===== src/rtl/decoder_pkg.sv =====
// Shared encodings for the sequenced instruction decoder: ALU op codes,
// one-hot phase states and bit indices, branch kinds and opcode bytes.
package decoder_pkg;

  typedef enum logic [3:0] {
    OP_ADD = 4'd0,  OP_SUB = 4'd1,  OP_CMP = 4'd2,  OP_AND = 4'd3,
    OP_OR  = 4'd4,  OP_XOR = 4'd5,  OP_NEG = 4'd6,  OP_NOT = 4'd7,
    OP_SLL = 4'd8,  OP_SRL = 4'd9,  OP_SRA = 4'd10, OP_LD  = 4'd11,
    OP_ST  = 4'd12, OP_MOV = 4'd13, OP_LIL = 4'd14, OP_HLT = 4'd15
  } op_e;

  typedef enum logic [4:0] {
    PH_F = 5'b00001,
    PH_R = 5'b00010,
    PH_X = 5'b00100,
    PH_M = 5'b01000,
    PH_W = 5'b10000
  } phase_e;

  localparam int F = 0;
  localparam int R = 1;
  localparam int X = 2;
  localparam int M = 3;
  localparam int W = 4;

  localparam logic [1:0] BR_NONE = 2'b00;
  localparam logic [1:0] BR_B    = 2'b10;
  localparam logic [1:0] BR_BCC  = 2'b01;

  localparam logic [7:0] OPB_LD  = 8'h8B;
  localparam logic [7:0] OPB_ST  = 8'h89;
  localparam logic [7:0] OPB_LIL = 8'h66;
  localparam logic [7:0] OPB_ADD = 8'h01;
  localparam logic [7:0] OPB_SUB = 8'h29;
  localparam logic [7:0] OPB_CMP = 8'h39;
  localparam logic [7:0] OPB_AND = 8'h21;
  localparam logic [7:0] OPB_OR  = 8'h09;
  localparam logic [7:0] OPB_XOR = 8'h31;
  localparam logic [7:0] OPB_IMM = 8'h83;
  localparam logic [7:0] OPB_UNA = 8'hF7;
  localparam logic [7:0] OPB_SHF = 8'hC1;
  localparam logic [7:0] OPB_JMP = 8'h90;
  localparam logic [7:0] OPB_HLT = 8'hF4;

endpackage


===== src/rtl/decoder_seq_phase_ring.sv =====
// One-hot f->r->x->m->w phase sequencer. Holds on stall, on freeze
// (halted/illegal) and in f while no instruction is waiting. 'first'
// marks the single cycle right after a phase is entered, so stalls never
// re-trigger downstream strobes.
module phase_ring
  import decoder_pkg::*;
(
  input  logic       clk,
  input  logic       rst,
  input  logic       stall,
  input  logic       freeze,
  input  logic       wait_f,
  output logic [4:0] phase,
  output logic [4:0] first,
  output logic       leave_f
);

  phase_e state;
  logic   adv;

  assign adv     = !stall && !freeze && !((state == PH_F) && wait_f);
  assign leave_f = adv && (state == PH_F);
  assign phase   = state;

  // Step the ring when allowed and flag the newly entered phase for one cycle
  always_ff @(posedge clk or posedge rst) begin
    if (rst) begin
      state <= PH_F;
      first <= '0;
    end else if (adv) begin
      case (state)
        PH_F:    begin state <= PH_R; first <= PH_R; end
        PH_R:    begin state <= PH_X; first <= PH_X; end
        PH_X:    begin state <= PH_M; first <= PH_M; end
        PH_M:    begin state <= PH_W; first <= PH_W; end
        default: begin state <= PH_F; first <= PH_F; end
      endcase
    end else begin
      first <= '0;
    end
  end

endmodule


===== src/rtl/decoder_seq.sv =====
// Sequenced instruction decoder: decodes ir once on leaving f, holds the
// fields until the next decode, and issues one-shot memory/regfile/branch
// strobes on the first cycle of m and w. HLT and illegal encodings freeze
// the ring at r until reset.
// Optional: define DECODER_SEQ_IMM_SIGN_EXT_EN to sign-extend the
// immediate (and jump displacement) instead of zero-extending it.
module decoder_seq
  import decoder_pkg::*;
#(
  parameter int DATA_W = 32,
  parameter int IM_W   = 8,
  parameter int RA_W   = 3,
  parameter int BR_OFS = 3
) (
  input  logic              clk,
  input  logic              rst,
  input  logic [31:0]       ir,
  input  logic              ir_valid,
  input  logic              stall,
  output logic [4:0]        phase,
  output logic [3:0]        op,
  output logic [DATA_W-1:0] im,
  output logic              use_im,
  output logic [1:0]        br,
  output logic [RA_W-1:0]   ra1,
  output logic [RA_W-1:0]   ra2,
  output logic              load_en,
  output logic              wren_mem,
  output logic              wren_reg,
  output logic              cr_taken,
  output logic              illegal,
  output logic              halted
);

  logic [4:0]        first;
  logic              decode;
  logic              mem_q, reg_q, cr_q;
  logic [DATA_W-1:0] ext_im;
  logic [4:0]        sub;
  logic              unused_bits;

  op_e               d_op;
  logic [DATA_W-1:0] d_im;
  logic [1:0]        d_br;
  logic              d_use_im, d_load, d_mem, d_reg, d_cr, d_ill, d_hlt, d_jmp;

  phase_ring u_ring (
    .clk     (clk),
    .rst     (rst),
    .stall   (stall),
    .freeze  (halted | illegal),
    .wait_f  (!ir_valid),
    .phase   (phase),
    .first   (first),
    .leave_f (decode)
  );

`ifdef DECODER_SEQ_IMM_SIGN_EXT_EN
  assign ext_im = {{(DATA_W-IM_W){ir[8+IM_W-1]}}, ir[8+IM_W-1:8]};
`else
  assign ext_im = {{(DATA_W-IM_W){1'b0}}, ir[8+IM_W-1:8]};
`endif

  assign sub         = ir[23:19];
  assign unused_bits = ^{ir[7:0], ir[15:8], first[2:0]};

  // Combinational decode of the opcode byte and its sub-fields
  always_comb begin
    d_op     = OP_ADD;
    d_br     = BR_NONE;
    d_use_im = 1'b0;
    d_load   = 1'b0;
    d_mem    = 1'b0;
    d_reg    = 1'b0;
    d_cr     = 1'b0;
    d_ill    = 1'b0;
    d_hlt    = 1'b0;
    d_jmp    = 1'b0;
    case (ir[31:24])
      OPB_LD:  begin d_op = OP_LD; d_load = 1'b1; d_reg = 1'b1; end
      OPB_ST:  begin
        if (ir[23:22] == 2'b11) begin d_op = OP_MOV; d_reg = 1'b1; end
        else                    begin d_op = OP_ST;  d_mem = 1'b1; end
      end
      OPB_LIL: begin d_op = OP_LIL; d_use_im = 1'b1; d_reg = 1'b1; end
      OPB_ADD: begin d_op = OP_ADD; d_reg = 1'b1; end
      OPB_SUB: begin d_op = OP_SUB; d_reg = 1'b1; end
      OPB_CMP: begin d_op = OP_CMP; d_reg = 1'b1; end
      OPB_AND: begin d_op = OP_AND; d_reg = 1'b1; end
      OPB_OR:  begin d_op = OP_OR;  d_reg = 1'b1; end
      OPB_XOR: begin d_op = OP_XOR; d_reg = 1'b1; end
      OPB_IMM: begin
        d_use_im = 1'b1;
        d_reg    = 1'b1;
        case (sub)
          5'b11000: d_op = OP_ADD;
          5'b11101: d_op = OP_SUB;
          5'b11111: d_op = OP_CMP;
          5'b11100: d_op = OP_AND;
          5'b11001: d_op = OP_OR;
          5'b11110: d_op = OP_XOR;
          default:  d_ill = 1'b1;
        endcase
      end
      OPB_UNA: begin
        d_reg = 1'b1;
        case (sub)
          5'b11011: d_op = OP_NEG;
          5'b11010: d_op = OP_NOT;
          default:  d_ill = 1'b1;
        endcase
      end
      OPB_SHF: begin
        d_use_im = 1'b1;
        d_reg    = 1'b1;
        case (sub)
          5'b11100: d_op = OP_SLL;
          5'b11101: d_op = OP_SRL;
          5'b11111: d_op = OP_SRA;
          default:  d_ill = 1'b1;
        endcase
      end
      OPB_JMP: begin
        d_use_im = 1'b1;
        d_cr     = 1'b1;
        d_jmp    = 1'b1;
        case (ir[23:20])
          4'b1110: d_br  = BR_B;
          4'b0111: d_br  = BR_BCC;
          default: d_ill = 1'b1;
        endcase
      end
      OPB_HLT: begin d_op = OP_HLT; d_hlt = 1'b1; end
      default: d_ill = 1'b1;
    endcase
    // An illegal encoding leaves every field inert so nothing downstream acts on it
    if (d_ill) begin
      d_op     = OP_ADD;
      d_br     = BR_NONE;
      d_use_im = 1'b0;
      d_load   = 1'b0;
      d_mem    = 1'b0;
      d_reg    = 1'b0;
      d_cr     = 1'b0;
      d_jmp    = 1'b0;
    end
    if (!d_use_im)  d_im = '0;
    else if (d_jmp) d_im = ext_im + DATA_W'(BR_OFS);
    else            d_im = ext_im;
  end

  // Capture decoded fields and sticky flags on the edge that leaves f
  always_ff @(posedge clk or posedge rst) begin
    if (rst) begin
      op      <= OP_ADD;
      im      <= '0;
      use_im  <= 1'b0;
      br      <= BR_NONE;
      ra1     <= '0;
      ra2     <= '0;
      load_en <= 1'b0;
      mem_q   <= 1'b0;
      reg_q   <= 1'b0;
      cr_q    <= 1'b0;
      illegal <= 1'b0;
      halted  <= 1'b0;
    end else if (decode) begin
      op      <= d_op;
      im      <= d_im;
      use_im  <= d_use_im;
      br      <= d_br;
      ra1     <= RA_W'(ir[21:19]);
      ra2     <= RA_W'(ir[18:16]);
      load_en <= d_load;
      mem_q   <= d_mem;
      reg_q   <= d_reg;
      cr_q    <= d_cr;
      illegal <= d_ill;
      halted  <= d_hlt;
    end
  end

  assign wren_mem = first[M] & mem_q;
  assign wren_reg = first[W] & reg_q;
  assign cr_taken = first[W] & cr_q;

endmodule


===== config.mk =====
export PLATFORM = ihp-sg13g2
export DESIGN_NAME = decoder_seq
export DESIGN_NICKNAME = d
export VERILOG_FILES = /design/src/rtl/decoder_pkg.sv /design/src/rtl/decoder_seq_phase_ring.sv /design/src/rtl/decoder_seq.sv
export SDC_FILE = /design/constraint.sdc
export NUM_CORES = 1
export LEC_CHECK = 0
export ABC_CLOCK_PERIOD_IN_PS = 4300
export BUFFER_PORTS_ARGS = -buffer_cell sg13g2_buf_2
export CAP_MARGIN = 10
export CORE_UTILIZATION = 55
export DETAILED_ROUTE_END_ITERATION = 10
export GPL_TIMING_DRIVEN = 0
export PLACE_DENSITY = 0.95
export SLEW_MARGIN = 20
export SYNTH_ARGS = -nofsm -noshare
export SYNTH_HDL_FRONTEND = slang
export SYNTH_SLANG_ARGS = --single-unit

===== constraint.sdc =====
create_clock -name clk -period 4.3 [get_ports clk]
set_input_delay 0.86 -clock clk [delete_from_list [all_inputs] [get_ports clk]]
set_output_delay 0.86 -clock clk [all_outputs]
set_load 0.05 [all_outputs]

### After elaboration in Yosys (flattened, before gate mapping)

Index checks and enable logic that the tools add are counted.

* div/mod/pow operators: 0
* equal/unequal tests: 29
* reductions and logical operators: 15
* bitwise operators: 4
* add/subtract/negate cells: 1
* shifts and indexed selects: 0
* multipliers: 0
* mux-type cells: 31
* order comparisons: 0

Operators by type and width (count)
* $eq 8x8->1 const B: 7
* $pmux 4 s12: 1
* $eq 5x5->1 const B: 8
* $eq 8x6->1 const B: 4
* $pmux 5 s4: 1
* $mux 9: 2
* $mux 1: 17
* $pmux 3 s5: 1
* $pmux 4 s3: 1
* $reduce_or 11->1: 1
* $reduce_or 10->1: 1
* $add 8x2->9 const B: 1
* $eq 8x1->1 const B: 1
* $eq 8x4->1 const B: 1
* $eq 8x7->1 const B: 1
* $pmux 3 s2: 1
* $reduce_or 6->1: 1
* $eq 5x1->1 const B: 1
* $eq 5x2->1 const B: 1
* $eq 5x3->1 const B: 1
* $eq 5x4->1 const B: 1
* $mux 5: 1
* $pmux 1 s5: 1
* $eq 4x3->1 const B: 1
* other kinds (13): 23

* output and inout port bits: 56
* latch bits: 0
* register bits: 61
* word-level logic and storage cells: 94
* memories kept: 0
* bits of input ports: 36
* memory bits (writable): 0
* ROM bits: 0

### Logic depth before layout (Yosys ltp)

Gate-level depths: netlist of run 1.

* word-level depth: 7
* depth in mapped cells: 8
* gate-level depth less buffers: 6

### Hierarchy

Synthesis of run 1 repeated with hierarchy kept, for this count alone.

* cell total of the unflattened synthesis: 268
* area, all modules: 4111.2 µm²

By module, submodules not included
* decoder_seq: cells each 226, area each 3289.2 µm², times used 1, seq. area each 1371.7 µm²
* phase_ring: cells each 42, area each 821.9 µm², times used 1, seq. area each 489.9 µm²

### Worst setup path before layout of run 1

OpenSTA, ideal clock, no wires.

* path type: input -> register
* start point: input ir[30]
* end point: register im[6]
* library setup time: 0.128 ns
* cell stages on the path: 7
* path buffers: 1
* data required time: 4.172 ns
* data arrival time: 1.899 ns
* slack: 2.273 ns
* path through: or2_1 -> buf_4 -> or4_1 -> nor4_2 -> nand4_1 -> xor2_1 -> o21ai_1

* word-level cells in the longest chain between the ends: 6
* elaborated cells on any way between the ends: 23
* those cells by class: eq/ne: 14; mux: 7; reduce/logical: 2

Ends and longest elaborated chain
* from (decl): RTL line decoder_seq.sv:17 `input logic [31:0] ir,`
* $eq 8x8->1 (tied with other cells): RTL line decoder_seq.sv:79 `case (ir[31:24])`
* $reduce_or 10->1 (no line)
* $pmux 1 s5: RTL line decoder_seq.sv:79
* $mux 1: RTL line decoder_seq.sv:137 `if (d_ill) begin`
* $mux 9: RTL line decoder_seq.sv:148 `else if (d_jmp) d_im = ext_im + DATA_W'(BR_OFS);`
* $mux 9 *: RTL line decoder_seq.sv:147 `if (!d_use_im) d_im = '0;`
* to (signal assigned): RTL line decoder_seq.sv:169 `im <= d_im;`
* to (decl): RTL line decoder_seq.sv:22 `output logic [DATA_W-1:0] im,`

Mark *: on every way between the ends. The rest lies on a longest branch, timed or not.
A chain may end at the register's enable or synchronous reset.

### Final worst setup path of run 1

* start point: input ir[30]
* end point: register im[7]

Same word-level chain as after synthesis.

==> results.cfg, run 1 <==
[power]
powerDensity_nw_per_um2 = 214
comb_power_share = 0.305
vdd.ir_drop.worst_uv = 1230
p_switching_mw = 0.335
pwr-share-clk = 0.148
cellLeakagePower_nw = 159
pwr-share-seq = 0.547
internal-power_mw = 0.723
switching_share = 0.316

[worst_setup_path]
critPathCaptureType = flop
ff2ff_path_depth = 9
critPathKind = in2reg
startpoint_type = primary input
critPathMaxFanout = 8
critPathArrivalTime_ps = 2390
slowest_stage = nor4_1
crit_path_max_incr_delay_ps = 350
path_cells = buf_2, or2_1, buf_4, buf_1, nor4_1, a21oi_1, a22oi_1, or2_1, buf_2, buf_1, o21ai_1
worstPathRequired_ps = 4400

[drt]
via_count = 2225
drtIter0Drc = 174
finalWirelength_mm = 9.23
via_per_inst = 5.84
dr.pass1.iters = 4
wl_per_cell_um = 24.2
drc = 0
detail-route-antenna-nets = 0

[finish]
drive_above_1_share = 0.186
antenna_cells = 0
syn_to_final_growth_pct = 23.9
stdcell_area_um2 = 4940
fillCellCount = 334
utilization = 0.702
nets = 414

[global_route]
grt-ovfl-total = 0
grt_pass1_vias = 2235
grt_pass1_wl_mm = 14.5
grt_use_total = 0.0912
antenna_found_initial = 0
grt_max_degree = 9

[clock_tree]
cts_buffer_depth = 2
cts_tree = done
clk_pin_slew_worst_paths_ps = 40
htreeDepth = 3
ctsRootBufferMaster = buf_4
post-cts-setup-buffer-count = 0
cts_resized = 0
clock_sinks = 35
cts_buffers = 9
clk_latency_ps = 220
hold_buffers = 0

[synth]
yosysWarnings = 1
synthCells = 272
synth_flop_cell = dfrbpq_1
ys_ff_latch = 35
yosys.cell_types.count = 29
yosysSeqAreaShare = 0.431
post_synth_instance_area_um2 = 3980
syn_area_per_cell_um2 = 14.6

[sta]
fin_crit_sh = 0.535
rsz0062_at_grt = no
hold_viol = 0
relSlewSlack = 0.840
fanout_violations = 0
setup_violations = 0
fin_skew_ps = 4.57
finalSetupTns_ps = 0
layout_min_cycle_time_ps = 2300
fmax_mhz = 435
report.final.slew_viol_count = 0
worst_pin_slew_ps = 401

[die]
core_um2 = 7030
taps = 0
pin_count = 92
rows = 22
die_w_um = 120
die_h_um = 120
die-area_um2 = 14400
start_util = 0.567

[place]
gp_congestion = 0.504
port-buffer-count = 58
placed_cell_area_um2 = 4780
hpwlAfterDp_mm = 7.67

[worst_hold_path]
hold_class = reg2reg
hold_path_depth = 2

[flow_run]
max-cap-violations = 0

[status]
outcome = finished, final reports clean
-- state kept, by name, summed over array words and instances, names as in the netlist --
register,count
im,9
u_ring.phase,5
op,4
ra1,3
ra2,3
br,2
u_ring.first,2
cr_q,1
halted,1
illegal,1
load_en,1
mem_q,1
reg_q,1
use_im,1
-- synthesized netlist by cell type (all sizes together) (4+ instances only) --
master	count	share of area
buf	37	0.070
and2	7	0.016
dfrbpq	35	0.43
nand3b	5	0.016
nor2b	5	0.011
o21ai	23	0.052
nor4	16	0.046
nor3	8	0.018
or4	5	0.018
a21oi	7	0.016
xor2	9	0.033
nand4	4	0.011
mux2	7	0.032
nor2	11	0.020
nand2b	15	0.034
or2	6	0.014
nand3	4	0.0091
a21o	10	0.032
nand2	27	0.049
xnor2	4	0.015
a22oi	7	0.019
inv	14	0.019
-- final cells by class --
class	instances	area (um2)	area share
Multi-Input combinational cell	185	1910	0.386
Sequential cell	35	1710	0.347
Timing Repair Buffer	73	635	0.129
Buffer	37	279	0.0566
Tie cell	23	167	0.0338
Clock buffer	9	131	0.0265
Inverter	14	76.2	0.0154
Clock inverter	5	27.2	0.00551
-- cell families after synthesis --
logic type | share of synthesized area
multiplexers | 0.0319
AO/OA/AOI/OAI | 0.119
XOR/XNOR | 0.0474
buffers and inverters | 0.0893
AND/OR/NAND/NOR | 0.280
other | 0.00182
flip-flops | 0.431
-- power groups by stage --
stage          combinational [mW]  sequential, mW  clock (mW)
3_3_place_gp                0.311           0.582           0
6_report                    0.322           0.579       0.157
4_1_cts                     0.323           0.579       0.159
2_1_floorplan               0.115           0.689           0
3_5_place_dp                0.323           0.583           0
5_1_grt                     0.344           0.585       0.171
-- placed cells by master, fill, tap and decap left out, drive strengths merged --
master  instances
xnor2           4
and2            7
mux2            7
a21oi           7
a22oi           7
dfrbpq         35
nand3b          5
nand2          27
or4             5
nor2b           5
or2             6
nand4           4
nor3            8
inv            19
nand3           4
xor2            9
nor4           16
a21o           10
buf           119
tielo          23
nand2b         15
nor2           11
o21ai          23
and3            2
and4            1
or3             2
-- per-layer routing --
metal | vias up | wire length (um) | global-route usage
Metal5 | - | 0 | 0
Metal4 | 0 | 406 | 0.00532
Metal3 | 83 | 3960 | 0.134
Metal2 | 1008 | 4860 | 0.239
Metal1 | 1134 | - | -
-- worst max-delay path: cells and delay by family --
kind / cells / cell delay, ps
AO/OA/AOI/OAI: 3 / 400
buffers and inverters: 5 / 560
AND/OR/NAND/NOR: 3 / 580
-- stage by stage --
step | hold slack [ps] | instances | setup slack, ps | power [mW]
6_report | 282 | 381 | 2000 | 1.06
5_1_grt | 304 | 381 | 1850 | 1.10
4_1_cts | 285 | 381 | 2020 | 1.06
3_5_place_dp | 274 | 367 | 1790 | 0.906
3_3_place_gp | 271 | 352 | 2040 | 0.892
2_1_floorplan | 261 | 294 | 2270 | 0.804
-- worst paths after layout --
kind                                    start           endpoint  slack, ps
min reg2reg                 im[1]$_DFFE_PP0P_  im[1]$_DFFE_PP0P_        280
max                                    ir[30]  im[7]$_DFFE_PP0P_       2000
max in group asynchronous                 rst  im[1]$_DFFE_PP0P_       2830
min in group asynchronous                 rst  im[3]$_DFFE_PP0P_        890
min                         im[1]$_DFFE_PP0P_  im[1]$_DFFE_PP0P_        280
max reg2reg                halted$_DFFE_PP0P_  mem_q$_DFFE_PP0P_       2790
Note: power is estimated with default switching activity, not from simulation.
==> run 2, diff against run 1 <==
--- a/config.mk
+++ b/config.mk
@@ -5,13 +5,13 @@
 export SDC_FILE = /design/constraint.sdc
 export NUM_CORES = 1
 export LEC_CHECK = 0
-export ABC_CLOCK_PERIOD_IN_PS = 4300
+export ABC_CLOCK_PERIOD_IN_PS = 1900
 export BUFFER_PORTS_ARGS = -buffer_cell sg13g2_buf_2
 export CAP_MARGIN = 10
-export CORE_UTILIZATION = 55
+export CORE_UTILIZATION = 46
 export DETAILED_ROUTE_END_ITERATION = 10
 export GPL_TIMING_DRIVEN = 0
-export PLACE_DENSITY = 0.95
+export PLACE_DENSITY = 0.87
 export SLEW_MARGIN = 20
 export SYNTH_ARGS = -nofsm -noshare
 export SYNTH_HDL_FRONTEND = slang
==> constraint.sdc (replaced) <==
create_clock -name clk -period 1.9 [get_ports clk]
set_input_delay 0.38 -clock clk [delete_from_list [all_inputs] [get_ports clk]]
set_output_delay 0.38 -clock clk [all_outputs]
set_load 0.05 [all_outputs]
==> run 2 against run 1 <==
Net effect:
- sequential share of layout area decreased by 0.13 points
- first-iteration DRC count fell by 11%
- global-route usage down 1.6 points
- cell count up 0.26%
- non-clock buffer count is 1 higher
- worst setup slack lost 1800 ps
- critical path depth down 2
- flip-flop and latch count is the same
- hold slack barely moved
- clock power rose by 130%
- critical path type unchanged
==> results.cfg, run 2 (synthesis results as in run 1) <==
[clock_tree]
htreeDepth = 3
cts_resized = 0
cts_buffer_depth = 2
ctsRootBufferMaster = buf_4
hold_buffers = 0
clock_sinks = 35
cts_tree = done
cts_buffers = 9
clk_latency_ps = 220
post-cts-setup-buffer-count = 0
clk_pin_slew_worst_paths_ps = 40

[finish]
stdcell_area_um2 = 4950
largest_reg_flops = 9
fillCellCount = 464
nets = 415
final_common_cell = buf_2
antenna_cells = 0
final_cells = 382
syn_to_final_growth_pct = 24.4
largest_register = im
drive_above_1_share = 0.188
utilization = 0.589
final_cell_mix = buf_2 (60), buf_1 (50), dfrbpq_1 (35)

[place]
placed_cell_area_um2 = 4780
dp.cells = 368
gp_congestion = 0.543
dp_slack_ps = -48.8
hpwlAfterDp_mm = 7.23
port-buffer-count = 58

[worst_setup_path]
critPathArrivalTime_ps = 1830
r2r_start = halted$_DFFE_PP0P_
critPathLaunch = ir[30]
startpoint_type = primary input
critPathCaptureType = flop
critPathKind = in2reg
worstPathRequired_ps = 1990
critPathMaxFanout = 8

[sta]
worst_pin_slew_ps = 305
fin_crit_sh = 0.913
fmax_mhz = 577
timing.final.ws_setup_ps = 166
report.final.slew_viol_count = 0
hold_ws_ps = 283
rsz0062_at_grt = no
relSlewSlack = 0.878
setup_violations = 0
hold_viol = 0
fin_skew_ps = 4.34
finalSetupTns_ps = 0
fanout_violations = 0
layout_min_cycle_time_ps = 1730

[die]
rows = 24
die_h_um = 128
start_util = 0.474
core_um2 = 8400
die_w_um = 128
taps = 0
pin_count = 92
die-area_um2 = 16400

[drt]
finalWirelength_mm = 8.80
via_count = 2160
drc = 0
via_per_inst = 5.65
wl_per_cell_um = 23.0
detail-route-antenna-nets = 0
dr.pass1.iters = 4
drtIter0Drc = 154

[worst_hold_path]
hold_class = reg2reg
hp-start = im[3]$_DFFE_PP0P_

[global_route]
grt_pass1_wl_mm = 13.9
grt-ovfl-total = 0
grt_pass1_vias = 2281
grt_max_degree = 9
grt_use_total = 0.0752
antenna_found_initial = 0

[status]
outcome = finished, final reports clean

[power]
vdd.ir_drop.worst_uv = 4770
cellLeakagePower_nw = 238
power_mw = 2.39
powerDensity_nw_per_um2 = 483

[flow_run]
max-cap-violations = 0
## run 2: cell types whose count changed in the layout (fill, tap and decap cells not counted), sizes merged
| cell | before | now |
|---|---|---|
| buf | 119 | 120 |
## run 2: per-layer routing
layer,global-route usage,wire length [um],vias to the layer above
Metal3,0.120,4040,32
Metal5,0,17,-
Metal1,-,-,1140
Metal4,0.00146,167,2
Metal2,0.187,4570,986
## run 2: critical path: stages
cell,delay [ps]
buf_2,90
or2_1,120
buf_4,80
buf_1,140
or4_1,320
nor4_2,300
nand4_1,190
xor2_1,130
o21ai_1,80
## run 2: cell type report
| class | count | area (um2) | share of cell area |
|---|---|---|---|
| multi-input cells | 185 | 1920 | 0.387 |
| flip-flops and latches | 35 | 1710 | 0.346 |
| repair buffers | 74 | 642 | 0.130 |
| plain buffers | 37 | 279 | 0.0564 |
| tie cells | 23 | 167 | 0.0337 |
| clock buffers | 9 | 131 | 0.0264 |
| inverters | 14 | 76.2 | 0.0154 |
| clock inverters | 5 | 27.2 | 0.00549 |
## run 2: worst paths after layout
kind / to / slack [ps] / cells after the start
min in group asynchronous: u_ring.phase[1]$_DFFE_PP0P_ / 650 / 4
min reg2reg: im[3]$_DFFE_PP0P_ / 280 / 2
max reg2reg: op[0]$_DFFE_PP0P_ / 350 / 9
max in group asynchronous: im[1]$_DFFE_PP0P_ / 890 / 5
max: im[6]$_DFFE_PP0P_ / 170 / 9
min: im[3]$_DFFE_PP0P_ / 280 / 2
## run 2: power breakdown
group | total [mW] | internal (mW) | switching [mW]
Sequential | 1.30 | 1.23 | 0.0750
Clock | 0.355 | 0.181 | 0.174
Combinational | 0.731 | 0.226 | 0.504
Total | 2.39 | 1.64 | 0.753
==> run 3, diff against run 2 <==
--- a/config.mk
+++ b/config.mk
@@ -8,6 +8,7 @@
 export ABC_CLOCK_PERIOD_IN_PS = 1900
 export BUFFER_PORTS_ARGS = -buffer_cell sg13g2_buf_2
 export CAP_MARGIN = 10
+export CORE_ASPECT_RATIO = 2
 export CORE_UTILIZATION = 46
 export DETAILED_ROUTE_END_ITERATION = 10
 export GPL_TIMING_DRIVEN = 0
==> run 3 against run 2 <==
Net effect:
- global-route usage up 0.63 points
- highest routed layer is now Metal4
- clock skew up 0.87 ps
- first-iteration DRC count up 28%
- core utilization up 0.23 points
- die area up 2.4%
- via count up 5.1%
- final area up 0.22%
- clock power about the same
- flip-flop and latch count unchanged
==> results.cfg, run 3 (synthesis results as in run 1) <==
[global_route]
grt_pass1_vias = 2173
grt_pass1_wl_mm = 14.6
grt-ovfl-total = 0
grt_use_total = 0.0814
grt_max_degree = 9
antenna_found_initial = 0

[power]
pwr-share-seq = 0.545
comb_power_share = 0.306
pwr-share-clk = 0.150
p_switching_mw = 0.758
switching_share = 0.316
power_mw = 2.40
cellLeakagePower_nw = 235
internal-power_mw = 1.64
vdd.ir_drop.worst_uv = 2580
powerDensity_nw_per_um2 = 483

[sta]
layout_min_cycle_time_ps = 1770
hold_ws_ps = 284
fin_skew_ps = 5.21
fin_crit_sh = 0.933
setup_violations = 0
fanout_violations = 0
fmax_mhz = 564
report.final.slew_viol_count = 0
relSlewSlack = 0.872
worst_pin_slew_ps = 322
hold_viol = 0
finalSetupTns_ps = 0
rsz0062_at_grt = no
timing.final.ws_setup_ps = 127

[drt]
finalWirelength_mm = 9.33
drc = 0
drtIter0Drc = 197
via_per_inst = 5.94
via_count = 2270
detail-route-antenna-nets = 0
wl_per_cell_um = 24.4
dr.pass1.iters = 4

[place]
placed_cell_area_um2 = 4780
dp_slack_ps = -143
port-buffer-count = 58
dp.cells = 368
gp_congestion = 0.528
hpwlAfterDp_mm = 7.80

[finish]
drive_above_1_share = 0.191
largest_register = im
final_common_cell = buf_2
largest_reg_flops = 9
utilization = 0.592
syn_to_final_growth_pct = 24.6
final_cell_mix = buf_2 (60), buf_1 (50), dfrbpq_1 (35)
fillCellCount = 470
nets = 415
antenna_cells = 0
stdcell_area_um2 = 4960
final_cells = 382

[die]
pin_count = 92
start_util = 0.475
die-area_um2 = 16800
rows = 34
die_h_um = 167
core_um2 = 8390
die_w_um = 101
taps = 0

[status]
outcome = finished, final reports clean

[worst_setup_path]
critPathKind = in2reg
critPathArrivalTime_ps = 1870
critPathMaxFanout = 8
crit_path_max_incr_delay_ps = 330
worstPathRequired_ps = 1990
critPathCaptureType = flop
startpoint_type = primary input
path_cells = buf_2, or2_1, buf_4, buf_1, or4_1, nor4_2, nand4_1, xor2_1, o21ai_1
slowest_stage = nor4_2

[worst_hold_path]
hold_class = reg2reg

[clock_tree]
ctsRootBufferMaster = buf_4
htreeDepth = 3
clock_sinks = 35
clk_pin_slew_worst_paths_ps = 40
clk_latency_ps = 220
hold_buffers = 0
cts_buffers = 9
cts_tree = done
cts_buffer_depth = 2

[flow_run]
max-cap-violations = 0
[run 3: changes by cell type in the layout (fill, tap and decap cells not counted)]
cell	delta
nor4_1	-1
nor4_2	+1
[run 3: what timing repair did]
action,4_1_cts,5_1_grt
endpoints found under the setup margin,0,8
setup buffers,0,0
gates resized for setup,0,2
[run 3: worst paths after layout]
path                                         start                          end  slack (ps)  cells past startpoint
worst min register to register  ra1[0]$_DFFE_PP0P_           ra1[0]$_DFFE_PP0P_         280                      2
worst min-delay path            ra1[0]$_DFFE_PP0P_           ra1[0]$_DFFE_PP0P_         280                      2
worst max-delay path                        ir[30]            im[6]$_DFFE_PP0P_         130                      9
max in group asynchronous                      rst  u_ring.phase[3]$_DFFE_PP0P_         880                      5
min in group asynchronous                      rst            op[3]$_DFFE_PP0P_         490                      3
worst max register to register  halted$_DFFE_PP0P_            op[0]$_DFFE_PP0P_         360                      9
[run 3: area by class of cell]
class,count,area [um2],share of cell area
Clock inverter,5,27.2,0.00548
Clock buffer,9,131,0.0263
Multi-Input combinational cell,185,1930,0.388
Tie cell,23,167,0.0336
Timing Repair Buffer,74,642,0.129
Inverter,14,76.2,0.0154
Sequential cell,35,1710,0.345
Buffer,37,279,0.0563
[run 3: metal layers]
metal   wire length, um  track usage  vias to the layer above
Metal5                0            0                        -
Metal4              902      0.00605                        0
Metal3             3160       0.0940                      128
Metal2             5270        0.239                     1010
Metal1                -            -                     1132
[run 3: critical path: cells and delay by family]
kind                      cells  cell delay (ps)
buffers and inverters         3              300
xor gates and xnor gates      1              130
AOI/OAI and AO/OA             1               80
and+or+nand+nor               4              970
[run 3: power by group through the flow]
stage / Sequential, mW / Clock [mW] / Combinational (mW)
5_1_grt: 1.32 / 0.403 / 0.786
3_3_place_gp: 1.31 / 0 / 0.712
6_report: 1.30 / 0.358 / 0.733
3_5_place_dp: 1.32 / 0 / 0.734
4_1_cts: 1.30 / 0.365 / 0.736
2_1_floorplan: 1.56 / 0 / 0.261
